The PDK used here is ASAP7 with modified .lib files: the timing, capacitance and power values were changed, while the .lef, .gds and wire RC files are unchanged. All results below are for the modified .lib, and differ from what the original PDK gives.

--- src/rtl/fp_round_pipe_pkg.sv ---
// Shared constants for the FP rounding stage: default widths, rounding-mode
// codes and the overflow saturation rule used by every rounding consumer.
package fp_round_pipe_pkg;

    localparam int WSIG_DEF = 23;
    localparam int WEXP_DEF = 8;

    typedef enum logic [1:0] {
        RM_RNE = 2'b00,
        RM_RZ  = 2'b01,
        RM_RP  = 2'b10,
        RM_RM  = 2'b11
    } round_mode_e;

    // On overflow a mode either saturates to infinity or clamps to max finite.
    function automatic logic sat_to_inf(input round_mode_e mode, input logic sign);
        return (mode == RM_RNE) || ((mode == RM_RP) && !sign) || ((mode == RM_RM) && sign);
    endfunction

endpackage

--- src/rtl/fp_round_pipe_if.sv ---
// Valid/ready beat interface of the rounding pipeline: normaliser-side input
// beat and packer-side output beat.
interface fp_round_pipe_if
    import fp_round_pipe_pkg::*;
#(
    parameter int WSIG = WSIG_DEF,
    parameter int WEXP = WEXP_DEF
);
    logic            in_valid;
    logic            in_ready;
    logic [WSIG-1:0] normsum;
    logic            round;
    logic            sticky;
    logic            finalsign;
    logic [WEXP-1:0] overexp;
    logic [1:0]      roundmode;

    logic            out_valid;
    logic            out_ready;
    logic [WSIG-1:0] roundsum;
    logic [WEXP:0]   exp;
    logic            roundshift;
    logic            inexact;
    logic            overflow;

    modport slave (
        input  in_valid, normsum, round, sticky, finalsign, overexp, roundmode, out_ready,
        output in_ready, out_valid, roundsum, exp, roundshift, inexact, overflow
    );

    modport master (
        output in_valid, normsum, round, sticky, finalsign, overexp, roundmode, out_ready,
        input  in_ready, out_valid, roundsum, exp, roundshift, inexact, overflow
    );
endinterface

--- src/rtl/fp_round_pipe_round_decide.sv ---
// Round-up decision shared by the adder, multiplier and divider rounding
// stages: whether to add one ulp given lsb, guard/sticky, sign and mode.
module round_decide
    import fp_round_pipe_pkg::*;
(
    input  logic       i_lsb,
    input  logic       i_round,
    input  logic       i_sticky,
    input  logic       i_finalsign,
    input  logic [1:0] i_roundmode,
    output logic       o_addone
);

    always_comb begin
        o_addone = 1'b0;
        case (round_mode_e'(i_roundmode))
            RM_RNE:  o_addone = i_round & (i_sticky | i_lsb);
            RM_RZ:   o_addone = 1'b0;
            RM_RP:   o_addone = ~i_finalsign & (i_round | i_sticky);
            RM_RM:   o_addone = i_finalsign & (i_round | i_sticky);
            default: o_addone = 1'b0;
        endcase
    end

endmodule

--- src/rtl/fp_round_pipe.sv ---
// Two-stage valid/ready rounding pipeline: stage 1 decides and applies the
// increment, stage 2 forms the final exponent and saturates on overflow.
module fp_round_pipe
    import fp_round_pipe_pkg::*;
#(
    parameter int WSIG = WSIG_DEF,
    parameter int WEXP = WEXP_DEF
)(
    input  logic             clk,
    input  logic             rst_n,
    fp_round_pipe_if.slave   bus
);

    localparam logic [WEXP:0] EXP_MAX    = {1'b0, {WEXP{1'b1}}};
    localparam logic [WEXP:0] EXP_MAXFIN = {1'b0, {(WEXP-1){1'b1}}, 1'b0};
    localparam logic [WEXP:0] EXP_ONE    = (WEXP+1)'(1);
    localparam logic [WEXP:0] EXP_TWO    = (WEXP+1)'(2);
    localparam logic [WSIG:0] SIG_ONE    = (WSIG+1)'(1);

    logic            r_s1_valid;
    logic [WSIG-1:0] r_s1_rsum;
    logic            r_s1_rshift;
    logic [WEXP-1:0] r_s1_overexp;
    logic            r_s1_sign;
    round_mode_e     r_s1_mode;
    logic            r_s1_inexact;

    logic            r_s2_valid;
    logic [WSIG-1:0] r_roundsum;
    logic [WEXP:0]   r_exp;
    logic            r_roundshift;
    logic            r_inexact;
    logic            r_overflow;

    logic            w_s2_load;
    logic            w_s1_load;
    logic            w_addone;
    logic [WSIG:0]   w_sum1;
    logic [WEXP:0]   w_e;
    logic            w_ovf;
    logic [WSIG-1:0] w_roundsum_next;
    logic [WEXP:0]   w_exp_next;
    logic            w_inexact_next;

    // Ready ripples back combinationally so a full pipe still streams at one beat per cycle.
    assign w_s2_load = ~r_s2_valid | bus.out_ready;
    assign w_s1_load = ~r_s1_valid | w_s2_load;

    round_decide u_round_decide (
        .i_lsb       (bus.normsum[0]),
        .i_round     (bus.round),
        .i_sticky    (bus.sticky),
        .i_finalsign (bus.finalsign),
        .i_roundmode (bus.roundmode),
        .o_addone    (w_addone)
    );

    assign w_sum1 = {1'b0, bus.normsum} + SIG_ONE;

    always_ff @(posedge clk or negedge rst_n) begin
        if (!rst_n) begin
            r_s1_valid   <= 1'b0;
            r_s1_rsum    <= '0;
            r_s1_rshift  <= 1'b0;
            r_s1_overexp <= '0;
            r_s1_sign    <= 1'b0;
            r_s1_mode    <= RM_RNE;
            r_s1_inexact <= 1'b0;
        end else if (w_s1_load) begin
            r_s1_valid <= bus.in_valid;
            if (bus.in_valid) begin
                r_s1_rsum    <= w_addone ? w_sum1[WSIG-1:0] : bus.normsum;
                r_s1_rshift  <= w_addone & w_sum1[WSIG];
                r_s1_overexp <= bus.overexp;
                r_s1_sign    <= bus.finalsign;
                r_s1_mode    <= round_mode_e'(bus.roundmode);
                r_s1_inexact <= bus.round | bus.sticky;
            end
        end
    end

    // Exponent is one wider than the field, so the +2 never wraps.
    assign w_e   = {1'b0, r_s1_overexp} + (r_s1_rshift ? EXP_TWO : EXP_ONE);
    assign w_ovf = (w_e >= EXP_MAX);

    always_comb begin
        w_roundsum_next = r_s1_rsum;
        w_exp_next      = w_e;
        w_inexact_next  = r_s1_inexact;
        if (w_ovf) begin
            w_inexact_next = 1'b1;
            if (sat_to_inf(r_s1_mode, r_s1_sign)) begin
                w_exp_next      = EXP_MAX;
                w_roundsum_next = '0;
            end else begin
                w_exp_next      = EXP_MAXFIN;
                w_roundsum_next = '1;
            end
        end
    end

    always_ff @(posedge clk or negedge rst_n) begin
        if (!rst_n) begin
            r_s2_valid   <= 1'b0;
            r_roundsum   <= '0;
            r_exp        <= '0;
            r_roundshift <= 1'b0;
            r_inexact    <= 1'b0;
            r_overflow   <= 1'b0;
        end else if (w_s2_load) begin
            r_s2_valid <= r_s1_valid;
            if (r_s1_valid) begin
                r_roundsum   <= w_roundsum_next;
                r_exp        <= w_exp_next;
                r_roundshift <= r_s1_rshift;
                r_inexact    <= w_inexact_next;
                r_overflow   <= w_ovf;
            end
        end
    end

    assign bus.in_ready   = w_s1_load;
    assign bus.out_valid  = r_s2_valid;
    assign bus.roundsum   = r_roundsum;
    assign bus.exp        = r_exp;
    assign bus.roundshift = r_roundshift;
    assign bus.inexact    = r_inexact;
    assign bus.overflow   = r_overflow;

endmodule

--- src/flat_wrapper.sv ---
// flat-port wrapper written by rule: the top's interface ports become plain ports
module fp_round_pipe_flat import fp_round_pipe_pkg::*;
#(
    parameter int WSIG = WSIG_DEF,
    parameter int WEXP = WEXP_DEF
)
  (clk, rst_n, bus_in_valid, bus_normsum, bus_round, bus_sticky, bus_finalsign, bus_overexp, bus_roundmode, bus_out_ready, bus_in_ready, bus_out_valid, bus_roundsum, bus_exp, bus_roundshift, bus_inexact, bus_overflow);
  fp_round_pipe_if #(.WSIG(WSIG), .WEXP(WEXP)) bus_i ();
  input  logic clk;
  input  logic rst_n;
  input wire logic [$bits(bus_i.in_valid)-1:0] bus_in_valid;
  input wire logic [$bits(bus_i.normsum)-1:0] bus_normsum;
  input wire logic [$bits(bus_i.round)-1:0] bus_round;
  input wire logic [$bits(bus_i.sticky)-1:0] bus_sticky;
  input wire logic [$bits(bus_i.finalsign)-1:0] bus_finalsign;
  input wire logic [$bits(bus_i.overexp)-1:0] bus_overexp;
  input wire logic [$bits(bus_i.roundmode)-1:0] bus_roundmode;
  input wire logic [$bits(bus_i.out_ready)-1:0] bus_out_ready;
  output wire logic [$bits(bus_i.in_ready)-1:0] bus_in_ready;
  output wire logic [$bits(bus_i.out_valid)-1:0] bus_out_valid;
  output wire logic [$bits(bus_i.roundsum)-1:0] bus_roundsum;
  output wire logic [$bits(bus_i.exp)-1:0] bus_exp;
  output wire logic [$bits(bus_i.roundshift)-1:0] bus_roundshift;
  output wire logic [$bits(bus_i.inexact)-1:0] bus_inexact;
  output wire logic [$bits(bus_i.overflow)-1:0] bus_overflow;
  assign bus_i.in_valid = bus_in_valid;
  assign bus_i.normsum = bus_normsum;
  assign bus_i.round = bus_round;
  assign bus_i.sticky = bus_sticky;
  assign bus_i.finalsign = bus_finalsign;
  assign bus_i.overexp = bus_overexp;
  assign bus_i.roundmode = bus_roundmode;
  assign bus_i.out_ready = bus_out_ready;
  assign bus_in_ready = bus_i.in_ready;
  assign bus_out_valid = bus_i.out_valid;
  assign bus_roundsum = bus_i.roundsum;
  assign bus_exp = bus_i.exp;
  assign bus_roundshift = bus_i.roundshift;
  assign bus_inexact = bus_i.inexact;
  assign bus_overflow = bus_i.overflow;
  fp_round_pipe #(.WSIG(WSIG), .WEXP(WEXP)) u_core (.clk(clk), .rst_n(rst_n), .bus(bus_i));
endmodule
--- config.mk ---
export PLATFORM = asap7
export DESIGN_NAME = fp_round_pipe_flat
export DESIGN_NICKNAME = d
export VERILOG_FILES = /design/src/rtl/fp_round_pipe_pkg.sv /design/src/rtl/fp_round_pipe_if.sv /design/src/rtl/fp_round_pipe_round_decide.sv /design/src/rtl/fp_round_pipe.sv /design/src/flat_wrapper.sv
export SDC_FILE = /design/constraint.sdc
export NUM_CORES = 1
export LEC_CHECK = 0
export ABC_AREA = 1
export BUFFER_PORTS_ARGS = -buffer_cell BUFx4_ASAP7_75t_R
export CORE_MARGIN = 1
export CORE_UTILIZATION = 52
export CORNER = TC
export CTS_CLUSTER_DIAMETER = 20
export DETAILED_ROUTE_END_ITERATION = 12
export GPL_TIMING_DRIVEN = 0
export PLACE_DENSITY = 0.75
export SLEW_MARGIN = 20
export SYNTH_ARGS = -nofsm -noshare
export SYNTH_HDL_FRONTEND = slang
export SYNTH_HIERARCHICAL = 1
export SYNTH_MINIMUM_KEEP_SIZE = 0
export SYNTH_SLANG_ARGS = --single-unit
export TC_NLDM_LIB_FILES = /design/modified/asap7sc7p5t_AO_RVT_TT_nldm_211120.lib /design/modified/asap7sc7p5t_INVBUF_RVT_TT_nldm_220122.lib /design/modified/asap7sc7p5t_OA_RVT_TT_nldm_211120.lib /design/modified/asap7sc7p5t_SIMPLE_RVT_TT_nldm_211120.lib /design/modified/asap7sc7p5t_SEQ_RVT_TT_nldm_220123.lib
--- constraint.sdc ---
# times in ps, capacitances in fF
create_clock -name clk -period 182 [get_ports clk]
set_input_delay 36.4 -clock clk [delete_from_list [all_inputs] [get_ports clk]]
set_output_delay 36.4 -clock clk [all_outputs]
set_load 3 [all_outputs]
--- asap7_excerpts/config.mk ---
# Some lines of asap7/config.mk
# A value set with ?= is a default, which the design's own settings replace.
export DONT_USE_CELLS          = *x1p*_ASAP7* *xp*_ASAP7*
export DONT_USE_CELLS          += SDF* ICG*
export MIN_ROUTING_LAYER       ?= M2
export MIN_CLK_ROUTING_LAYER   ?= M4
export MAX_ROUTING_LAYER       ?= M7
--- asap7_excerpts/tech.lef ---
# Some lines of asap7/lef/asap7_tech_1x_201209.lef
LAYER M2
  TYPE ROUTING ;
  DIRECTION HORIZONTAL ;
  WIDTH 0.018 ;
  PITCH 0.045 0.036 ;
END M2
LAYER M3
  TYPE ROUTING ;
  DIRECTION VERTICAL ;
  PITCH 0.036 ;
  WIDTH 0.018 ;
END M3
LAYER M4
  TYPE ROUTING ;
  DIRECTION HORIZONTAL ;
  PITCH 0.048 ;
  WIDTH 0.024 ;
END M4
LAYER M5
  TYPE ROUTING ;
  DIRECTION VERTICAL ;
  PITCH 0.048 ;
  WIDTH 0.024 ;
END M5
LAYER M6
  TYPE ROUTING ;
  DIRECTION HORIZONTAL ;
  PITCH 0.064 ;
  WIDTH 0.032 ;
END M6
LAYER M7
  TYPE ROUTING ;
  DIRECTION VERTICAL ;
  PITCH 0.064 ;
  WIDTH 0.032 ;
  TYPE ROUTING ;
  DIRECTION VERTICAL ;
END M7
# Some lines of asap7/lef/asap7sc7p5t_28_R_1x_220121a.lef
SITE asap7sc7p5t
  CLASS CORE ;
  SIZE 0.054 BY 0.270 ;
END asap7sc7p5t
--- asap7_excerpts/setRC.tcl ---
# Some lines of asap7/setRC.tcl
# kohm/um and fF/um, for estimates until the routed wires are extracted.
set_layer_rc -layer M2 -resistance 4.62311E-02 -capacitance 1.84542E-01
set_layer_rc -layer M3 -resistance 3.63251E-02 -capacitance 1.53955E-01
set_layer_rc -layer M4 -resistance 2.03083E-02 -capacitance 1.89434E-01
set_layer_rc -layer M5 -resistance 1.93005E-02 -capacitance 1.71593E-01
set_layer_rc -layer M6 -resistance 1.18619E-02 -capacitance 1.76146E-01
set_layer_rc -layer M7 -resistance 1.25311E-02 -capacitance 1.47030E-01
set_wire_rc -signal -resistance 3.23151E-02 -capacitance 1.73323E-01
set_wire_rc -clock -resistance 5.13971E-02 -capacitance 1.44549E-01
--- asap7_excerpts/modified/cells.lib ---
/* modified .lib (not the original values) */
/* Excerpt of the modified library that the flow read. Cells: for some kinds of gate, the type with
   the most total area after synthesis of the first run. It also covers part of the worst setup path
   after synthesis of the first run. Delay tables are given for some arcs of that path, cut to the
   rows and columns near its slews and loads. Further tables are examples, with their first few
   index points only. Units and nominal conditions, the same in each file, are given once.
   Everything else is left out. */
/* /design/modified/asap7sc7p5t_AO_RVT_TT_nldm_211120.lib (modified) */
library (asap7sc7p5t_AO_RVT_TT_nldm_211120) {
  delay_model : table_lookup;
  capacitive_load_unit (1,ff);
  leakage_power_unit : "1pW";
  time_unit : "1ps";
  voltage_unit : "1V";
  input_threshold_pct_fall : 50;
  input_threshold_pct_rise : 50;
  nom_voltage : 0.7;
  output_threshold_pct_fall : 50;
  output_threshold_pct_rise : 50;
  slew_lower_threshold_pct_fall : 10;
  slew_lower_threshold_pct_rise : 10;
  slew_upper_threshold_pct_fall : 90;
  slew_upper_threshold_pct_rise : 90;
  lu_table_template (delay_template_7x7_x1) {
    variable_1 : input_net_transition;
    variable_2 : total_output_net_capacitance;
  }
  cell (AO21x1_ASAP7_75t_R) {
    area : 0.08748;
    leakage_power () {
      value : 291.199;
    }
    pin (Y) {
      direction : output;
      function : "(A1 * A2) + (B)";
      timing () {
        related_pin : "A1";
        timing_sense : positive_unate;
        timing_type : combinational;
        cell_rise (delay_template_7x7_x1) {
          index_1 ("5, 10, 20");
          index_2 ("0.72, 1.44, 2.88");
          values ( \
            "14.3042, 17.1118, 22.2134", \
            "15.2547, 18.0609, 23.1578", \
            "17.0006, 19.8098, 24.9171" \
          );
        }
      }
    }
    pin (A1) {
      direction : input;
      capacitance : 0.45038;
      rise_capacitance : 0.45038;
      fall_capacitance : 0.443458;
    }
    pin (A2) {
      direction : input;
      capacitance : 0.461716;
      rise_capacitance : 0.461716;
      fall_capacitance : 0.461384;
    }
    pin (B) {
      direction : input;
      capacitance : 0.462297;
      rise_capacitance : 0.457253;
      fall_capacitance : 0.462297;
    }
  }
}
/* /design/modified/asap7sc7p5t_INVBUF_RVT_TT_nldm_220122.lib (modified) */
library (asap7sc7p5t_INVBUF_RVT_TT_nldm_211120) {
  lu_table_template (delay_template_7x7_x1) {
    variable_1 : input_net_transition;
    variable_2 : total_output_net_capacitance;
  }
  power_lut_template (power_template_7x7_x1) {
    variable_1 : input_transition_time;
    variable_2 : total_output_net_capacitance;
  }
  cell (BUFx2_ASAP7_75t_R) {
    area : 0.0729;
    leakage_power () {
      value : 180.082;
    }
    pin (Y) {
      direction : output;
      function : "A";
      timing () {
        related_pin : "A";
        timing_sense : positive_unate;
        timing_type : combinational;
        cell_fall (delay_template_7x7_x1) {
          index_1 ("5, 10");
          index_2 ("5.76, 11.52");
          values ( \
            "13.3902, 18.2294", \
            "14.244, 19.0834" \
          );
        }
      }
    }
    pin (A) {
      direction : input;
      capacitance : 0.614421;
      rise_capacitance : 0.614421;
      fall_capacitance : 0.614364;
    }
  }
  cell (INVx1_ASAP7_75t_R) {
    area : 0.04374;
    leakage_power () {
      value : 89.5279;
    }
    pin (Y) {
      direction : output;
      function : "!A";
      internal_power () {
        related_pin : "A";
        rise_power (power_template_7x7_x1) {
          index_1 ("5, 10, 20");
          index_2 ("0.72, 1.44, 2.88");
          values ( \
            "0.122792, 0.126005, 0.128175", \
            "0.117399, 0.12043, 0.121359", \
            "0.115509, 0.117425, 0.121233" \
          );
        }
      }
    }
    pin (A) {
      direction : input;
      capacitance : 0.638526;
      rise_capacitance : 0.638526;
      fall_capacitance : 0.638236;
    }
  }
  cell (INVx2_ASAP7_75t_R) {
    area : 0.05832;
    pin (Y) {
      direction : output;
      function : "!A";
      timing () {
        related_pin : "A";
        timing_sense : negative_unate;
        timing_type : combinational;
        cell_rise (delay_template_7x7_x1) {
          index_1 ("20, 40");
          index_2 ("1.44, 2.88, 5.76");
          values ( \
            "5.64606, 7.55779, 10.5981", \
            "7.58314, 10.2426, 14.1837" \
          );
        }
        cell_fall (delay_template_7x7_x1) {
          index_1 ("5, 10, 20");
          index_2 ("1.44, 2.88, 5.76");
          values ( \
            "2.91943, 4.14202, 6.55345", \
            "3.72796, 5.01808, 7.39969", \
            "4.8935, 6.61847, 9.23442" \
          );
        }
      }
    }
    pin (A) {
      direction : input;
      capacitance : 1.22859;
      rise_capacitance : 1.22859;
      fall_capacitance : 1.22736;
    }
  }
}
/* /design/modified/asap7sc7p5t_OA_RVT_TT_nldm_211120.lib (modified) */
library (asap7sc7p5t_OA_RVT_TT_nldm_211120) {
  lu_table_template (delay_template_7x7_x1) {
    variable_1 : input_net_transition;
    variable_2 : total_output_net_capacitance;
  }
  cell (OAI21x1_ASAP7_75t_R) {
    area : 0.11664;
    leakage_power () {
      value : 168.102;
    }
    pin (Y) {
      direction : output;
      function : "(!A1 * !A2) + (!B)";
      timing () {
        related_pin : "A1";
        timing_sense : negative_unate;
        timing_type : combinational;
        cell_rise (delay_template_7x7_x1) {
          index_1 ("5, 10");
          index_2 ("0.72, 1.44, 2.88");
          values ( \
            "8.05865, 10.2815, 14.693", \
            "9.24191, 11.4871, 15.9264" \
          );
        }
      }
    }
    pin (A1) {
      direction : input;
      capacitance : 1.07903;
      rise_capacitance : 1.07903;
      fall_capacitance : 1.06414;
    }
    pin (A2) {
      direction : input;
      capacitance : 0.923922;
      rise_capacitance : 0.923922;
      fall_capacitance : 0.923849;
    }
    pin (B) {
      direction : input;
      capacitance : 1.21317;
      rise_capacitance : 1.21109;
      fall_capacitance : 1.21317;
    }
  }
}
/* /design/modified/asap7sc7p5t_SIMPLE_RVT_TT_nldm_211120.lib (modified) */
library (asap7sc7p5t_SIMPLE_RVT_TT_nldm_211120) {
  lu_table_template (delay_template_7x7_x1) {
    variable_1 : input_net_transition;
    variable_2 : total_output_net_capacitance;
  }
  power_lut_template (power_template_7x7_x1) {
    variable_1 : input_transition_time;
    variable_2 : total_output_net_capacitance;
  }
  cell (AND2x2_ASAP7_75t_R) {
    area : 0.08748;
    leakage_power () {
      value : 332.525;
    }
    pin (Y) {
      direction : output;
      function : "(A * B)";
      timing () {
        related_pin : "A";
        timing_sense : positive_unate;
        timing_type : combinational;
        cell_rise (delay_template_7x7_x1) {
          index_1 ("5, 10, 20");
          index_2 ("1.44, 2.88, 5.76");
          values ( \
            "17.6594, 20.9158, 26.5735", \
            "18.7602, 22.0068, 27.6863", \
            "20.8582, 24.0992, 29.7642" \
          );
        }
      }
    }
    pin (A) {
      direction : input;
      capacitance : 0.425327;
      rise_capacitance : 0.425327;
      fall_capacitance : 0.413691;
    }
    pin (B) {
      direction : input;
      capacitance : 0.463163;
      rise_capacitance : 0.462902;
      fall_capacitance : 0.463163;
    }
  }
  cell (NAND2x1_ASAP7_75t_R) {
    area : 0.08748;
    leakage_power () {
      value : 208.017;
    }
    pin (Y) {
      direction : output;
      function : "(!A) + (!B)";
      timing () {
        related_pin : "A";
        timing_sense : negative_unate;
        timing_type : combinational;
        cell_rise (delay_template_7x7_x1) {
          index_1 ("5, 10");
          index_2 ("0.72, 1.44, 2.88");
          values ( \
            "8.92431, 11.4735, 16.4456", \
            "10.3995, 13.0324, 17.9879" \
          );
        }
      }
    }
    pin (A) {
      direction : input;
      capacitance : 1.04959;
      rise_capacitance : 1.04959;
      fall_capacitance : 1.01121;
    }
    pin (B) {
      direction : input;
      capacitance : 1.04975;
      rise_capacitance : 1.04817;
      fall_capacitance : 1.04975;
    }
  }
  cell (NOR2x1_ASAP7_75t_R) {
    area : 0.08748;
    leakage_power () {
      value : 153.457;
    }
    pin (Y) {
      direction : output;
      function : "(!A * !B)";
      timing () {
        related_pin : "B";
        timing_sense : negative_unate;
        timing_type : combinational;
        cell_rise (delay_template_7x7_x1) {
          index_1 ("5, 10, 20, 40");
          index_2 ("0.72, 1.44");
          values ( \
            "4.84976, 6.58611", \
            "5.73094, 7.51035", \
            "7.24396, 9.33687", \
            "9.2486, 12.0442" \
          );
        }
      }
      internal_power () {
        related_pin : "B";
        rise_power (power_template_7x7_x1) {
          index_1 ("5, 10");
          index_2 ("0.72, 1.44");
          values ( \
            "0.14141, 0.144182", \
            "0.136927, 0.141191" \
          );
        }
      }
    }
    pin (A) {
      direction : input;
      capacitance : 0.771047;
      rise_capacitance : 0.742082;
      fall_capacitance : 0.771047;
    }
    pin (B) {
      direction : input;
      capacitance : 0.783229;
      rise_capacitance : 0.783229;
      fall_capacitance : 0.781327;
    }
  }
  cell (NOR3x2_ASAP7_75t_R) {
    area : 0.2916;
    pin (Y) {
      direction : output;
      function : "(!A * !B * !C)";
      timing () {
        related_pin : "B";
        timing_sense : negative_unate;
        timing_type : combinational;
        cell_rise (delay_template_7x7_x1) {
          index_1 ("5, 10");
          index_2 ("1.44, 2.88");
          values ( \
            "6.81822, 8.54774", \
            "7.70003, 9.43398" \
          );
        }
      }
    }
    pin (A) {
      direction : input;
      capacitance : 2.05039;
      rise_capacitance : 2.05039;
      fall_capacitance : 2.04436;
    }
    pin (B) {
      direction : input;
      capacitance : 2.00519;
      rise_capacitance : 1.92671;
      fall_capacitance : 2.00519;
    }
    pin (C) {
      direction : input;
      capacitance : 1.84976;
      rise_capacitance : 1.76268;
      fall_capacitance : 1.84976;
    }
  }
  cell (OR3x1_ASAP7_75t_R) {
    area : 0.08748;
    leakage_power () {
      value : 151.143;
    }
    pin (Y) {
      direction : output;
      function : "(A) + (B) + (C)";
      timing () {
        related_pin : "A";
        timing_sense : positive_unate;
        timing_type : combinational;
        cell_rise (delay_template_7x7_x1) {
          index_1 ("5, 10");
          index_2 ("0.72, 1.44, 2.88");
          values ( \
            "8.64806, 10.6372, 14.4175", \
            "9.73726, 11.7227, 15.5089" \
          );
        }
      }
    }
    pin (A) {
      direction : input;
      capacitance : 0.644745;
      rise_capacitance : 0.644745;
      fall_capacitance : 0.642459;
    }
    pin (B) {
      direction : input;
      capacitance : 0.602838;
      rise_capacitance : 0.5905;
      fall_capacitance : 0.602838;
    }
    pin (C) {
      direction : input;
      capacitance : 0.603149;
      rise_capacitance : 0.589661;
      fall_capacitance : 0.603149;
    }
  }
  cell (TIEHIx1_ASAP7_75t_R) {
    area : 0.04374;
    leakage_power () {
      value : 1.28018;
    }
    pin (H) {
      direction : output;
      function : "1";
    }
  }
  cell (XOR2x2_ASAP7_75t_R) {
    area : 0.16038;
    leakage_power () {
      value : 583.88;
    }
    pin (Y) {
      direction : output;
      function : "(A * !B) + (!A * B)";
      timing () {
        related_pin : "A";
        timing_sense : positive_unate;
        timing_type : combinational;
        when : "!B";
        cell_rise (delay_template_7x7_x1) {
          index_1 ("5, 10, 20");
          index_2 ("1.44, 2.88, 5.76");
          values ( \
            "20.6056, 24.1002, 30.0894", \
            "21.6847, 25.1769, 31.166", \
            "23.6855, 27.1614, 33.1297" \
          );
        }
      }
    }
    pin (A) {
      direction : input;
      capacitance : 1.02213;
      rise_capacitance : 0.931453;
      fall_capacitance : 1.02213;
    }
    pin (B) {
      direction : input;
      capacitance : 1.07895;
      rise_capacitance : 1.07895;
      fall_capacitance : 1.07041;
    }
  }
}
/* /design/modified/asap7sc7p5t_SEQ_RVT_TT_nldm_220123.lib (modified) */
library (asap7sc7p5t_SEQ_RVT_TT_nldm_220123) {
  lu_table_template (delay_template_7x7) {
    variable_1 : input_net_transition;
    variable_2 : total_output_net_capacitance;
  }
  power_lut_template (passive_power_template_7x1) {
    variable_1 : input_transition_time;
  }
  cell (DFFASRHQNx1_ASAP7_75t_R) {
    area : 0.37908;
    leakage_power () {
      value : 346.266;
    }
    pin (QN) {
      direction : output;
      function : "IQN";
      timing () {
        related_pin : "CLK";
        timing_sense : non_unate;
        timing_type : rising_edge;
        cell_fall (delay_template_7x7) {
          index_1 ("5, 10");
          index_2 ("2.88, 5.76, 11.52");
          values ( \
            "53.1007, 63.7098, 80.7854", \
            "54.4669, 65.0759, 82.1553" \
          );
        }
      }
    }
    pin (CLK) {
      direction : input;
      capacitance : 0.453641;
      rise_capacitance : 0.453641;
      fall_capacitance : 0.451874;
      internal_power () {
        when : "(!D * !RESETN * !SETN * !QN)";
        rise_power (passive_power_template_7x1) {
          index_1 ("5, 10");
          values ( \
            "0.18424, 0.182235" \
          );
        }
      }
    }
    pin (D) {
      direction : input;
      capacitance : 0.550445;
      rise_capacitance : 0.550445;
      fall_capacitance : 0.54758;
    }
    pin (RESETN) {
      direction : input;
      capacitance : 0.724994;
      rise_capacitance : 0.724994;
      fall_capacitance : 0.722578;
    }
    pin (SETN) {
      direction : input;
      capacitance : 1.05786;
      rise_capacitance : 1.0557;
      fall_capacitance : 1.05786;
    }
    ff (IQN,IQNN) {
      clear : "!SETN";
      clocked_on : "CLK";
      next_state : "!D";
      preset : "!RESETN";
    }
  }
}
The following results are with the modified .lib, not the original.
# ---- Use of the excerpt's cells after synthesis of the first run
# cell n area_um2
set synth_cells_by_type {}
lappend synth_cells_by_type {DFFASRHQNx1 72 27.294}
lappend synth_cells_by_type {NOR2x1 146 12.772}
lappend synth_cells_by_type {INVx1 103 4.505}
lappend synth_cells_by_type {AO21x1 30 2.624}
lappend synth_cells_by_type {OAI21x1 16 1.866}
lappend synth_cells_by_type {XOR2x2 10 1.604}
lappend synth_cells_by_type {NAND2x1 11 0.962}
lappend synth_cells_by_type {NOR3x2 3 0.875}
lappend synth_cells_by_type {OR3x1 10 0.875}
lappend synth_cells_by_type {BUFx2 11 0.802}
lappend synth_cells_by_type {INVx2 9 0.525}
lappend synth_cells_by_type {AND2x2 5 0.437}
lappend synth_cells_by_type {TIEHIx1 1 0.044}
lappend synth_cells_by_type {{other types (19)} 75 10.293}
lappend synth_cells_by_type {total 502 65.479}

# ---- Cell delays on the worst setup path before layout of the first run
# OpenSTA, ideal clock, no wires.
dict set report synth_launch {
  kind {register to register}
  launch_clock_arrival_ps 0.0
}
# cell pins edges in_slew_ps fanout output_load_fF cell_delay_ps
set synth_arcs {}
lappend synth_arcs {DFFASRHQNx1 CLK->QN rise->fall 0.0 3 3.02 52.3}
lappend synth_arcs {INVx2 A->Y fall->rise 30.9 2 2.48 8.4}
lappend synth_arcs {NOR2x2 A->Y rise->fall 9.5 2 2.46 7.1}
lappend synth_arcs {NOR2x1 B->Y fall->rise 8.3 1 1.23 6.7}
lappend synth_arcs {INVx2 A->Y rise->fall 10.9 2 2.44 4.8}
lappend synth_arcs {NOR2x2 B->Y fall->rise 5.4 5 4.57 8.7}
lappend synth_arcs {INVx2 A->Y rise->fall 16.0 2 3.02 6.1}
lappend synth_arcs {NOR3x2 B->Y fall->rise 6.9 4 2.63 8.6}
lappend synth_arcs {NOR2x1 B->Y rise->fall 12.7 2 1.21 6.8}
lappend synth_arcs {INVx1 A->Y fall->rise 8.5 1 1.76 6.3}
lappend synth_arcs {NOR3x2 C->Y rise->fall 9.2 2 2.83 9.3}
lappend synth_arcs {NOR2x1 B->Y fall->rise 11.9 1 1.23 7.3}
lappend synth_arcs {INVx2 A->Y rise->fall 9.5 6 4.46 6.2}
lappend synth_arcs {BUFx2 A->Y fall->fall 8.5 10 7.81 15.7}
lappend synth_arcs {NOR2x1 B->Y fall->rise 15.2 1 0.74 6.6}
lappend synth_arcs {NOR2x1 A->Y rise->fall 7.9 1 1.57 7.5}
lappend synth_arcs {NOR2x2 B->Y fall->rise 9.5 1 0.55 4.7}
dict set report synth_path_end {
  arrival_ps 173.0
  required_time_ps 167.7
  slack_ps -5.3
}

The following results are with the modified .lib, not the original.
==> reports/metrics.sh, run 1 <==
NFILLCELLS=682
CTS.ROOT.BUFFER_CELL='BUFx4'
SYNTH_TOP_CELL_BY_AREA='DFFASRHQNx1'
FINALWEIGHTEDCONGESTION=0.5167
TRITONCTS='done'
WORSTSETUPSTARTPOINTTYPE='register'
VIOLATIONS_IN_THE_FINAL_REPORTS='negative setup slack'
GRT_MAX_DEGREE=73
CAP_VIOLATIONS=0
LEAKAGEPOWER_nW=84.57
NETLIST_TOP_CELLS_COUNT='146 x NOR2x1, 103 x INVx1, 72 x DFFASRHQNx1, 30 x AO21x1, 22 x NOR3x1'
CRIT_TYPE='reg -> reg'
FINAL.SETUP.WORST_SLACK_PS=-8.109
VIA_COUNT=4282
TIMING.FINAL.CRIT_PERIOD_PS=190.1
GRT_FIRST_PASS_WIRELENGTH_MM=1.874
DRT.ANTENNA.VIOLATING_NETS=0
DETAIL_ROUTE.WIRELENGTH_MM=1.116
DRT_ITER0_MARKERS=50
ROUTED-WL-M3_UM=529
GLOBALROUTE.TOTALOVERFLOW=0
RELSLEWSLACK_PCT=57.70
AREA.GROWTH.SYNTH_TO_FINAL_PCT=26.74
SYNTH.TOP_CELLS.BY_AREA='DFFASRHQNx1 42%, NOR2x1 20%, INVx1 6.9%, NOR3x1 5.4%, AO21x1 4.0%'
CORE_AREA_UM2=123.7
AREA_OF_THE_MAPPED_NETLIST_UM2=65.48
SYN-INSTANCE-COUNT=502
CTS.CLK_SLEW.WORST_PATHS_PS=12
ROUTE.M4.WL_UM=89
FMAX_MHz=5260
CRITPATHARRIVALTIME_PS=206
SLEW_VIOL_FINAL=0
POST-ROUTE-PERIOD-UTIL_PCT=104.5
CTS_HTREE_LEVELS=3
DP.FINAL_HPWL_UM=879.4
PLACED_CELL_AREA_UM2=78.73
FINALCLOCKSKEW_PS=2.601
SYNTH_AREA_PER_CELL_UM2=0.1304
COUNT_OF_STATE_ELEMENTS_AFTER_SYNTHESIS=72
DIE_W_UM=13.22
IO_PINS=77
FINAL_HOLD_VIOL_COUNT=0
FLOORPLAN.INITIALDENSITY_PCT=52.92
YS_DOMINANT_REG_CELL='DFFASRHQNx1'
PWR_DENSITY_CELL_nW_PER_UM2=14270
MIN_PATH_TYPE='in -> async'
DRC=0
TRITONCTS.NUM_BUFFERS=9
DIEAREA_UM2=174.8
YOSYS.CELL_COUNT.TOP_TYPE='NOR2x1'
CLKLATENCYLATEPIN_PS=31
WORST-SLEW-PIN-TRANSITION_PS=135.4
NUM_ANTENNA_CELLS=0
OUTCOME='complete, but fails checks'
ROUTEDLENGTHM2_UM=452
IRDROPWORSTVDD_mV=9.310
YOSYS.AREA.TOP_TYPE_SHARE_PCT=41.68
VIAS_IN_THE_FIRST_GLOBAL_ROUTE=4158
POSTLAYOUTCELLAREA_UM2=82.99
DIE_H_UM=13.22
FINAL_NETS=713
CTS_NUM_SINKS=72
REQUIRED_PS=198
SYNTH.LIB_CELLS_USED.DISTINCT=32
YOSYSWARNINGS=34
RSZ0062_AT_GRT='yes'
TRACK_USAGE_PCT=8.104
DRT-VIAS-PER-INSTANCE=5.634
ASYNC_RESET_FF_SHARE_PCT=100.0
POST_ROUTE_CELLS_DRIVE_ABOVE_1_SHARE_PCT=27.88
SYNTH_SEQUENTIAL_AREA_RATIO_PCT=41.68
CRITPATHMAXFANOUT=10
DRT_FIRST_PASS_ITERS=4
FLOORPLAN.ROWS=41
PRECTSSETUPSLACK_PS=-25.51
DETAIL_ROUTE.WL_PER_CELL_UM=1.468
MAXIMUM_NUMBER_OF_BUFFERS_FROM_CLOCK_ROOT_TO_SINK=2
HOLDBUFCOUNTCTS=0
CRITICAL_PATH.ENDPOINT_TYPE='register'
SETUP_VIOL_COUNT_FINAL=24
PORTBUFFERS=75
==> metrics by stage <==
stage	hold WS (ps)	instances	power (W)	setup TNS (ps)	utilization [%]
finish	5.999	760	0.001184	-137.6	67.07
CTS	15.99	755	0.001182	-101.0	66.00
global route	7.406	760	0.001237	-256.1	67.07
floorplan	19.68	573	0.0007203	-41.26	-
global placement	44.67	730	0.0008605	-548.5	63.63
detailed placement	44.86	730	0.0008669	-607.1	63.63
==> layer usage <==
metal	share of wire, %	global-route usage, %	vias to the layer above
M1	-	-	1768
M2	41	19.38	2261
M3	47	15.38	207
M4	8.0	2.192	44
M5	3.8	3.210	2
M6	0.27	0	0
M7	0	0	-
==> placed cells by master (no fill, tap or decap) <==
cell type    count
DFFASRHQNx1     72
NAND2x2          2
AND3x4           1
OAI22x1          1
TIELOx1          1
AND2x2           5
AND4x1           2
NOR3x1          21
XOR2x2          10
AOI21x1          9
BUFx4           84
INVx1          100
AOI22x1          4
INVx2           12
OR5x1            1
INVx3            3
OR3x1           10
BUFx3           13
OA22x2           3
BUFx8            1
NOR2x1         136
AND3x2           1
XNOR2x1          1
BUFx2           11
AND3x1           2
NAND2x1         10
OA21x2           4
OR4x1            1
BUFx6f           6
AND2x4           2
AO21x1          30
BUFx24           1
NOR3x2           4
OAI21x1         16
XNOR2x2          2
TIEHIx1         72
NOR2x2          24
==> worst max-delay path, cell delays in order (launching register included) <==
cell and delay [ps]:
DFFASRHQNx1 49, INVx2 7, NOR2x2 7, NOR2x1 6, INVx2 6, NOR2x2 8
BUFx3 10, AOI21x1 12, NOR2x2 8, INVx2 5, NOR3x2 8, NOR2x1 8
INVx2 7, BUFx6f 11, NOR2x1 6, NOR2x1 8, NOR2x2 5
==> logic make-up after synthesis <==
| kind of cell | count (synthesis) | synth area share, % |
|---|---|---|
| flops | 72 | 41.68 |
| compound gates | 67 | 10.87 |
| buf+inv | 126 | 9.441 |
| simple gates | 222 | 34.67 |
| xor+xnor | 13 | 3.206 |
| other cells | 2 | 0.1336 |
==> final timing paths <==
| path | from | end | slack, ps | cells past startpoint |
|---|---|---|---|---|
| setup / recovery | u_core/r_s1_rshift | u_core/bus.roundsum[9] | -8 | 16 |
| hold / removal | rst_n | u_core/r_s1_rsum[16] | 6 | 1 |
| setup reg to reg | u_core/r_s1_rshift | u_core/bus.roundsum[9] | -8 | 16 |
| min in group clk | bus_in_valid | u_core/r_s1_valid | 17 | 3 |
| hold reg to reg | u_core/bus.overflow | u_core/bus.overflow | 44 | 1 |
| max in group asynchronous | rst_n | u_core/bus.exp[4] | 133 | 1 |
==> final cells by class <==
cell class                 count  area (µm²)  share of cell area [%]
sequential                    72       27.29                   32.89
clock buffer                  13       1.750                   2.108
inverter                     112       5.074                   6.114
timing repair buffer          89       8.938                   10.77
tie                           73       3.193                   3.848
tap                           82       2.391                   2.881
clock inverter                 3      0.2187                  0.2635
multi-input combinational    302       32.82                   39.55
buffer                        14       1.312                   1.581
==> state kept, by name, indices dropped and copies added, names as in the netlist <==
name and flops:
u_core/bus.exp 8, u_core/bus.inexact 1, u_core/bus.out_valid 1, u_core/bus.overflow 1, u_core/bus.roundshift 1, u_core/bus.roundsum 23
u_core/r_s1_inexact 1, u_core/r_s1_mode 2, u_core/r_s1_overexp 8, u_core/r_s1_rshift 1, u_core/r_s1_rsum 23, u_core/r_s1_sign 1
u_core/r_s1_valid 1
==> timing repair <==
action                     4_1_cts  5_1_grt
gates cloned                     0        2
resized for setup                5       19
setup endpoints to repair       24       30
pin swaps                       16       14
setup buffers                    9        5
==> power breakdown <==
| part | internal [W] | switching [W] | total [W] | leakage, nW |
|---|---|---|---|---|
| clock network | 0.000140 | 0.000166 | 0.000306 | 3.44 |
| logic | 0.000189 | 0.000288 | 0.000477 | 65.9 |
| registers | 0.000354 | 0.0000475 | 0.000401 | 15.2 |
| total | 0.000684 | 0.000501 | 0.00118 | 84.6 |
Note: power is estimated with default switching activity, not from simulation.
==> run 2: changes to the inputs <==
--- a/config.mk
+++ b/config.mk
@@ -8,12 +8,12 @@
 export ABC_AREA = 1
 export BUFFER_PORTS_ARGS = -buffer_cell BUFx4_ASAP7_75t_R
 export CORE_MARGIN = 1
-export CORE_UTILIZATION = 52
+export CORE_UTILIZATION = 55
 export CORNER = TC
 export CTS_CLUSTER_DIAMETER = 20
 export DETAILED_ROUTE_END_ITERATION = 12
-export GPL_TIMING_DRIVEN = 0
-export PLACE_DENSITY = 0.75
+export GPL_TIMING_DRIVEN = 1
+export PLACE_DENSITY = 0.76
 export SLEW_MARGIN = 20
 export SYNTH_ARGS = -nofsm -noshare
 export SYNTH_HDL_FRONTEND = slang
==> constraint.sdc (replaced) <==
# times in ps, capacitances in fF
create_clock -name clk -period 242 [get_ports clk]
set_input_delay 48.4 -clock clk [delete_from_list [all_inputs] [get_ports clk]]
set_output_delay 48.4 -clock clk [all_outputs]
set_load 3 [all_outputs]
The following results are with the modified .lib, not the original.
==> run 2 against run 1 <==
  * The flow now finishes without violations
  * Sequential cell count unchanged
  * Register-to-register slack improved by 36 ps
  * Final cell count down 3.4%
  * Clock power fell by 26%
  * Worst hold slack gained 10 ps
  * Count of clock-buffer cells in the layout rose by 3
  * Non-clock buffer count down 24
  * Wire length down 4.6%
  * Power fell by 27%
  * Clock skew is 0.38 ps lower
  * Critical endpoint is now u_core/bus.roundsum[22]
  * Highest routed layer is now M5
==> reports/metrics.sh, run 2 (synthesized netlist as in run 1, its figures left out) <==
OUTCOME='finished clean'
PWR_DENSITY_CELL_nW_PER_UM2=10850  # -24%
GLOBAL_ROUTE.USAGE.M2_PCT=19.88  # +0.50 points
FINAL_HOLD_VIOL_COUNT=0  # unchanged
FLOORPLAN.INITIALDENSITY_PCT=55.86  # +2.9 points
GRT_MAX_DEGREE=73  # unchanged
CRITPATHMAXFANOUT=24  # +14
DRC=0  # unchanged
HOLDBUFCOUNTCTS=0  # unchanged
RELSLEWSLACK_PCT=56.22  # -1.5 points
ROUTED-WL-M3_UM=490  # -7.4%
CRITPATHARRIVALTIME_PS=231  # +25 ps
DRT-VIAS-PER-INSTANCE=5.730  # +1.7%
CLKLATENCYLATEPIN_PS=31  # about the same
WORSTSETUPSTARTPOINTTYPE='register'
TIMING.SETUP.TNS_PS=0  # +137.6 ps
MIN_PATH_TYPE='in -> async'
CTS_HTREE_LEVELS=3  # unchanged
CRIT_TYPE='reg -> reg'
ROUTING_LAYER_WITH_THE_TOP_USAGE_IN_GLOBAL_ROUTE='M2'
GLOBALROUTE.TOTALOVERFLOW=0  # unchanged
FINAL_NETS=689  # -3.4%
CPMOSTUSEDCELL='NOR2x2'
TRACK_USAGE_PCT=8.251  # +0.15 points
DIEAREA_UM2=166.7  # -4.6%
ROUTE.M4.WL_UM=102  # +15%
CP_NUM_BUF_INV=4  # -2
NUM_ANTENNA_CELLS=0  # unchanged
AREA.GROWTH.SYNTH_TO_FINAL_PCT=21.75
MOSTFREQUENTLAYOUTCELL='NOR2x1'
CORE_AREA_UM2=117.2  # -5.3%
REQUIRED_PS=259  # +60 ps
CTS.ROOT.BUFFER_CELL='BUFx4'
IRDROPWORSTVDD_mV=7.644  # -18%
PORTBUFFERS=75  # unchanged
VIAS_IN_THE_FIRST_GLOBAL_ROUTE=4046  # -2.7%
LEAKAGEPOWER_nW=77.59  # -8.3%
CRIT_FAMILY='simple AND/OR/NAND/NOR gates'
DRT_ITER0_MARKERS=62  # +24%
SETUP_VIOL_COUNT_FINAL=0  # -100%
CAP_VIOLATIONS=0  # unchanged
PLACED_CELL_AREA_UM2=77.77  # -1.2%
SLEW_VIOL_FINAL=0  # unchanged
CTS_RESIZED=0  # -5
POST_ROUTE_CELLS_DRIVE_ABOVE_1_SHARE_PCT=22.63  # -5.2 points
POSTCTSSETUPBUFFERS=0  # -9
RSZ0062_AT_GRT='no'
DETAIL_ROUTE.WIRELENGTH_MM=1.065  # -4.6%
WORST-SLEW-PIN-TRANSITION_PS=140.1  # +4.730 ps
TRITONCTS.NUM_BUFFERS=9  # unchanged
CTS_NUM_SINKS=72  # unchanged
TIMING.FINAL.CRIT_PERIOD_PS=214.4  # +24.32 ps
DRT.ANTENNA.VIOLATING_NETS=0  # unchanged
CRITICAL_PATH.ENDPOINT_TYPE='register'
FMAX_MHz=4664  # -11%
TRITONCTS='done'
VIA_COUNT=4206  # -1.8%
DRT_FIRST_PASS_ITERS=4  # unchanged
DIE_H_UM=12.91  # -2.3%
DIE_W_UM=12.91  # -2.3%
POST-ROUTE-PERIOD-UTIL_PCT=88.61  # -16 points
MOSTFREQUENTLAYOUTCELLS='146 x NOR2x1, 103 x INVx1, 84 x BUFx4'
ROUTEDLENGTHM2_UM=427  # -5.5%
FINALWEIGHTEDCONGESTION=0.5136  # -0.60%
MAXIMUM_NUMBER_OF_BUFFERS_FROM_CLOCK_ROOT_TO_SINK=2  # unchanged
GRT_FIRST_PASS_WIRELENGTH_MM=1.806  # -3.6%
CRIT_PATH_TOP_DELAY_CELL='DFFASRHQNx1'
GROUTE.LAYER.M3.USAGE_PCT=15.45  # +0.062 points
CTS.CLK_SLEW.WORST_PATHS_PS=12  # about the same
CP_SLOWEST_STAGE_DELAY_PS=54  # +5 ps
CRIT_PATH_CELL_TRACE='INVx2, NOR2x2, NOR2x1, INVx2, NOR2x2, INVx2, NOR3x2, NOR2x1, INVx1, NOR3x2, NOR3x2, NOR2x2, NOR2x1, NOR2x2'
WORSTSETUPPATHDEPTH=14  # -2
NFILLCELLS=686  # +0.59%
FLOORPLAN.ROWS=40  # -2.4%
FINALCLOCKSKEW_PS=2.217  # -0.3840 ps
DETAIL_ROUTE.WL_PER_CELL_UM=1.451  # -1.2%
FF2FF_PATH_DEPTH=14  # -2
POSTLAYOUTCELLAREA_UM2=79.72  # -3.9%
IO_PINS=77  # unchanged
GLOBAL_ROUTE.USAGE.M4_PCT=2.790  # +0.60 points
DP.FINAL_HPWL_UM=856.3  # -2.6%
[run 2: cell count changes in the layout (fill, tap and decap cells not counted), sizes merged]
cell  delta
BUF     -21
INV      -3
[run 2: area by class of cell]
cell class              count  area, µm²  share of cell area (%)
multi-input cells         302      31.92                   40.03
repair buffers             79      8.004                   10.04
tie cells                  73      3.193                   4.005
flip-flops and latches     72      27.29                   34.24
well taps                  80      2.333                   2.926
inverters                 112      5.030                   6.309
clock buffers              16      1.954                   2.451
[run 2: path summary, 6_finish.rpt]
path,start,to,slack [ps]
setup reg to reg,u_core/r_s1_rshift,u_core/bus.roundsum[22],28
hold reg to reg,u_core/r_s1_rsum[9],u_core/r_s1_rsum[9],44
max in group asynchronous,rst_n,u_core/r_s1_overexp[4],176
min in group clk,bus_in_valid,u_core/r_s1_valid,30
setup / recovery,u_core/r_s1_rshift,u_core/bus.roundsum[22],28
hold / removal,rst_n,u_core/bus.exp[3],16
[run 2: report_power, final]
part,internal [W],switching [W]
logic,0.000131,0.000207
registers,0.000266,0.0000355
clock network,0.000106,0.000119
total,0.000503,0.000362
[run 2: stage by stage]
step / hold slack (ps) / total power [W] / utilization (%) / cells / setup slack [ps]
6_report: 15.99 / 0.0008653 / 68.01 / 734 / 27.57
5_1_grt: 21.41 / 0.0009021 / 68.01 / 734 / 14.87
4_1_cts: 28.79 / 0.0008702 / 68.01 / 734 / 27.89
3_5_place_dp: 45.34 / 0.0006456 / 66.34 / 718 / 19.33
3_3_place_gp: 44.53 / 0.0006410 / 66.34 / 718 / 23.38
2_1_floorplan: 31.68 / 0.0005409 / - / 573 / 46.30
[run 2: routing by layer]
metal	vias to the layer above	part of all wire (%)
M1	1720	-
M2	2228	40
M3	208	46
M4	50	9.6
M5	0	4.1
M6	0	0
M7	-	0
==> run 3: changes to the inputs <==
--- a/config.mk
+++ b/config.mk
@@ -5,7 +5,6 @@
 export SDC_FILE = /design/constraint.sdc
 export NUM_CORES = 1
 export LEC_CHECK = 0
-export ABC_AREA = 1
 export BUFFER_PORTS_ARGS = -buffer_cell BUFx4_ASAP7_75t_R
 export CORE_MARGIN = 1
 export CORE_UTILIZATION = 55
The following results are with the modified .lib, not the original.
==> run 3 against run 2 <==
  * Sequential power increased by 4%
  * Worst hold slack got worse by 0.15 ps
  * Power down 7.9%
  * Critical path depth is 4 lower
  * Count of clock-buffer cells in the layout is 3 lower
  * Worst setup slack worse by 27 ps
  * Area after synthesis is 8.8% lower
  * Combinational power down 12%
  * Wire length unchanged
  * Die area decreased by 7.5%
==> reports/metrics.sh, run 3 <==
COUNT_OF_STATE_ELEMENTS_AFTER_SYNTHESIS=72  # unchanged
FINALWEIGHTEDCONGESTION=0.5169  # +0.64%
SLEW_VIOL_FINAL=0  # unchanged
FLOORPLAN.INITIALDENSITY_PCT=56.11  # +0.25 points
CTS_HTREE_LEVELS=3  # unchanged
MAXIMUM_NUMBER_OF_BUFFERS_FROM_CLOCK_ROOT_TO_SINK=2  # unchanged
YOSYS.CELL_COUNT.TOP_TYPE='DFFASRHQNx1'
CTS.ROOT.BUFFER_CELL='BUFx2'
SYNTH.LIB_CELLS_USED.DISTINCT=35  # +9.4%
PWR_DENSITY_CELL_nW_PER_UM2=10600  # -2.4%
IRDROPWORSTVDD_mV=4.807  # -37%
CRITPATHARRIVALTIME_PS=257  # +26 ps
NETLIST_TOP_CELLS_COUNT='72 x DFFASRHQNx1, 43 x INVx1, 40 x AO21x1, 31 x NAND2x1, 27 x OA21x2'
GRT_MAX_DEGREE=73  # unchanged
ROUTEDLENGTHM2_UM=438  # +2.6%
PLACED_CELL_AREA_UM2=73.31  # -5.7%
MIN_PATH_TYPE='in -> async'
FINALCLOCKSKEW_PS=3.048  # +0.8317 ps
CP_NUM_BUF_INV=2  # -2
CRIT_TYPE='in -> reg'
WORSTSETUPSTARTPOINTTYPE='primary input'
GRT_FIRST_PASS_WIRELENGTH_MM=1.756  # -2.8%
SYNTH_SEQUENTIAL_AREA_RATIO_PCT=45.73  # +4.0 points
GLOBALROUTE.TOTALOVERFLOW=0  # unchanged
HOLDBUFCOUNTCTS=0  # unchanged
TOTAL_POWER_W=0.0007968  # -7.9%
WORST-SLEW-PIN-TRANSITION_PS=113.6  # -26.48 ps
POST-ROUTE-PERIOD-UTIL_PCT=99.61  # +11 points
CRITICAL_PATH.ENDPOINT_TYPE='register'
YS_DOMINANT_REG_CELL='DFFASRHQNx1'
DIE_W_UM=12.42  # -3.8%
FMAX_MHz=4149  # -11%
DRT.ANTENNA.VIOLATING_NETS=0  # unchanged
VIAS_IN_THE_FIRST_GLOBAL_ROUTE=3743  # -7.5%
ASYNC_RESET_FF_SHARE_PCT=100.0  # unchanged
IO_PINS=77  # unchanged
DRT_FIRST_PASS_ITERS=4  # unchanged
CLKLATENCYLATEPIN_PS=32  # about the same
FLOORPLAN.ROWS=38  # -5.0%
DETAIL_ROUTE.WIRELENGTH_MM=1.065  # unchanged
PORTBUFFERS=75  # unchanged
FINAL_HOLD_VIOL_COUNT=0  # unchanged
DETAIL_ROUTE.WL_PER_CELL_UM=1.672  # +15%
DIEAREA_UM2=154.2  # -7.5%
DP.CELLS=619  # -14%
SYNTH.TOP_CELLS.BY_AREA='DFFASRHQNx1 46%, AOI22x1 6.4%, AO21x1 5.9%, OA21x2 4.6%, NAND2x1 4.5%'
FINAL_NETS=597  # -13%
DRC=0  # unchanged
RELSLEWSLACK_PCT=64.49  # +8.3 points
MOSTFREQUENTLAYOUTCELLS='73 x BUFx4, 72 x DFFASRHQNx1, 72 x TIEHIx1'
TRACK_USAGE_PCT=8.727  # +0.48 points
TRITONCTS='done'
WORST_HOLD_SLACK_PS=15.84  # -0.1526 ps
CP_SLOWEST_STAGE_DELAY_PS=37  # -17 ps
YOSYS.AREA.TOP_TYPE_SHARE_PCT=45.73  # +4.0 points
DIE_H_UM=12.42  # -3.8%
SYNTH_TOP_CELL_BY_AREA='DFFASRHQNx1'
CORE_AREA_UM2=106.4  # -9.3%
NUM_ANTENNA_CELLS=0  # unchanged
POST_ROUTE_CELLS_DRIVE_ABOVE_1_SHARE_PCT=37.08  # +14 points
MOSTFREQUENTLAYOUTCELL='BUFx4'
SYN-INSTANCE-COUNT=398  # -21%
ROUTED-WL-M3_UM=474  # -3.3%
RSZ0062_AT_GRT='yes'
SYNTH_AREA_PER_CELL_UM2=0.1500  # +15%
YOSYSWARNINGS=34  # unchanged
DP.FINAL_HPWL_UM=811.4  # -5.2%
FINAL-INSTANCE-COUNT-EXCL-FILL=637  # -13%
ROUTE.M4.WL_UM=114  # +12%
CRIT_FAMILY='simple AND/OR/NAND/NOR gates'
REQUIRED_PS=258  # about the same
SETUP_VIOL_COUNT_FINAL=0  # unchanged
OUTCOME='finished clean'
DRT-VIAS-PER-INSTANCE=6.427  # +12%
REG2REG_SETUP_SLACK_PS=30  # +3 ps
TRITONCTS.NUM_BUFFERS=9  # unchanged
CTS.CLK_SLEW.WORST_PATHS_PS=18  # +6 ps
CRIT_PATH_CELL_TRACE='BUFx12f, AND2x4, XNOR2x1, AND3x4, AND5x2, AND5x2, BUFx3, AND3x1, XOR2x2, OA21x2'
CAP_VIOLATIONS=0  # unchanged
TIMING.FINAL.CRIT_PERIOD_PS=241.0  # +26.62 ps
CRITPATHMAXFANOUT=4  # -83%
CTS_NUM_SINKS=72  # unchanged
AREA.GROWTH.SYNTH_TO_FINAL_PCT=25.96
LEAKAGEPOWER_nW=85.13  # +9.7%
CPMOSTUSEDCELL='AND5x2'
VIA_COUNT=4094  # -2.7%
DRT_ITER0_MARKERS=63  # +1.6%
AREA_OF_THE_MAPPED_NETLIST_UM2=59.69  # -8.8%
POSTLAYOUTCELLAREA_UM2=75.19  # -5.7%
CRIT_PATH_TOP_DELAY_CELL='AND5x2'
## run 3: final timing paths
check                      cells past startpoint               start                       to
max in group asynchronous                      1               rst_n  u_core/bus.roundsum[11]
max                                           10       bus_finalsign     u_core/r_s1_rsum[16]
min reg2reg                                    1  u_core/bus.inexact       u_core/bus.inexact
min in group clk                               2       bus_out_ready     u_core/bus.out_valid
max reg2reg                                    6  u_core/r_s1_rshift   u_core/bus.roundsum[9]
min                                            1               rst_n        u_core/r_s1_valid
## run 3: stage by stage
step / utilization [%] / setup TNS (ps) / setup slack [ps]
5_1_grt: 70.68 / -0.1237 / -0.1237
4_1_cts: 70.44 / 0 / 0.01399
3_3_place_gp: 68.91 / -324.0 / -31.38
6_report: 70.68 / 0 / 0.9553
2_1_floorplan: - / -202.8 / -25.77
3_5_place_dp: 68.91 / -366.2 / -34.76
## run 3: worst reg2reg max path: stages, from the launching register on
cell	delay [ps]
DFFASRHQNx1	48
AO21x1	24
OR5x1	34
OR4x1	24
OA211x2	30
BUFx6f	12
AOI22x1	22
## run 3: cell type report
type	count	area, µm²
Sequential cell	72	27.29
Tap cell	76	2.216
Multi-Input combinational cell	258	29.03
Fill cell	609	31.19
Timing Repair Buffer	100	10.16
Clock buffer	13	1.254
Tie cell	73	3.193
Inverter	43	1.881
Clock inverter	2	0.1604
## run 3: power breakdown
group          leakage, nW  switching, W  internal [W]  total (W)
clock                 2.16      0.000120     0.0000642   0.000184
combinational         66.9      0.000160      0.000138   0.000298
sequential            16.0     0.0000464      0.000268   0.000315
total                 85.1      0.000327      0.000470   0.000797
## run 3: logic make-up after synthesis
group / share of synthesized area (%)
AOI/OAI and AO/OA: 22.06
xor gates and xnor gates: 5.765
buffers and inverters: 5.960
DFF: 45.73
other: 0.1466
and+or+nand+nor: 20.35
## run 3: timing repair
item                                    4_1_cts  5_1_grt
pin swaps                                     4        5
setup buffers                                 2        1
endpoints found under the setup margin        4        3
resized for setup                             2        3
endpoints found under the hold margin         0        0
cloned                                        0        0
## run 3: metal layers
layer	vias up	track usage, %	part of all wire (%)
M4	40	3.368	11
M1	1588	-	-
M2	2236	22.13	41
M6	0	0	0
M5	0	2.776	3.6
M7	-	0	0
M3	230	15.24	45
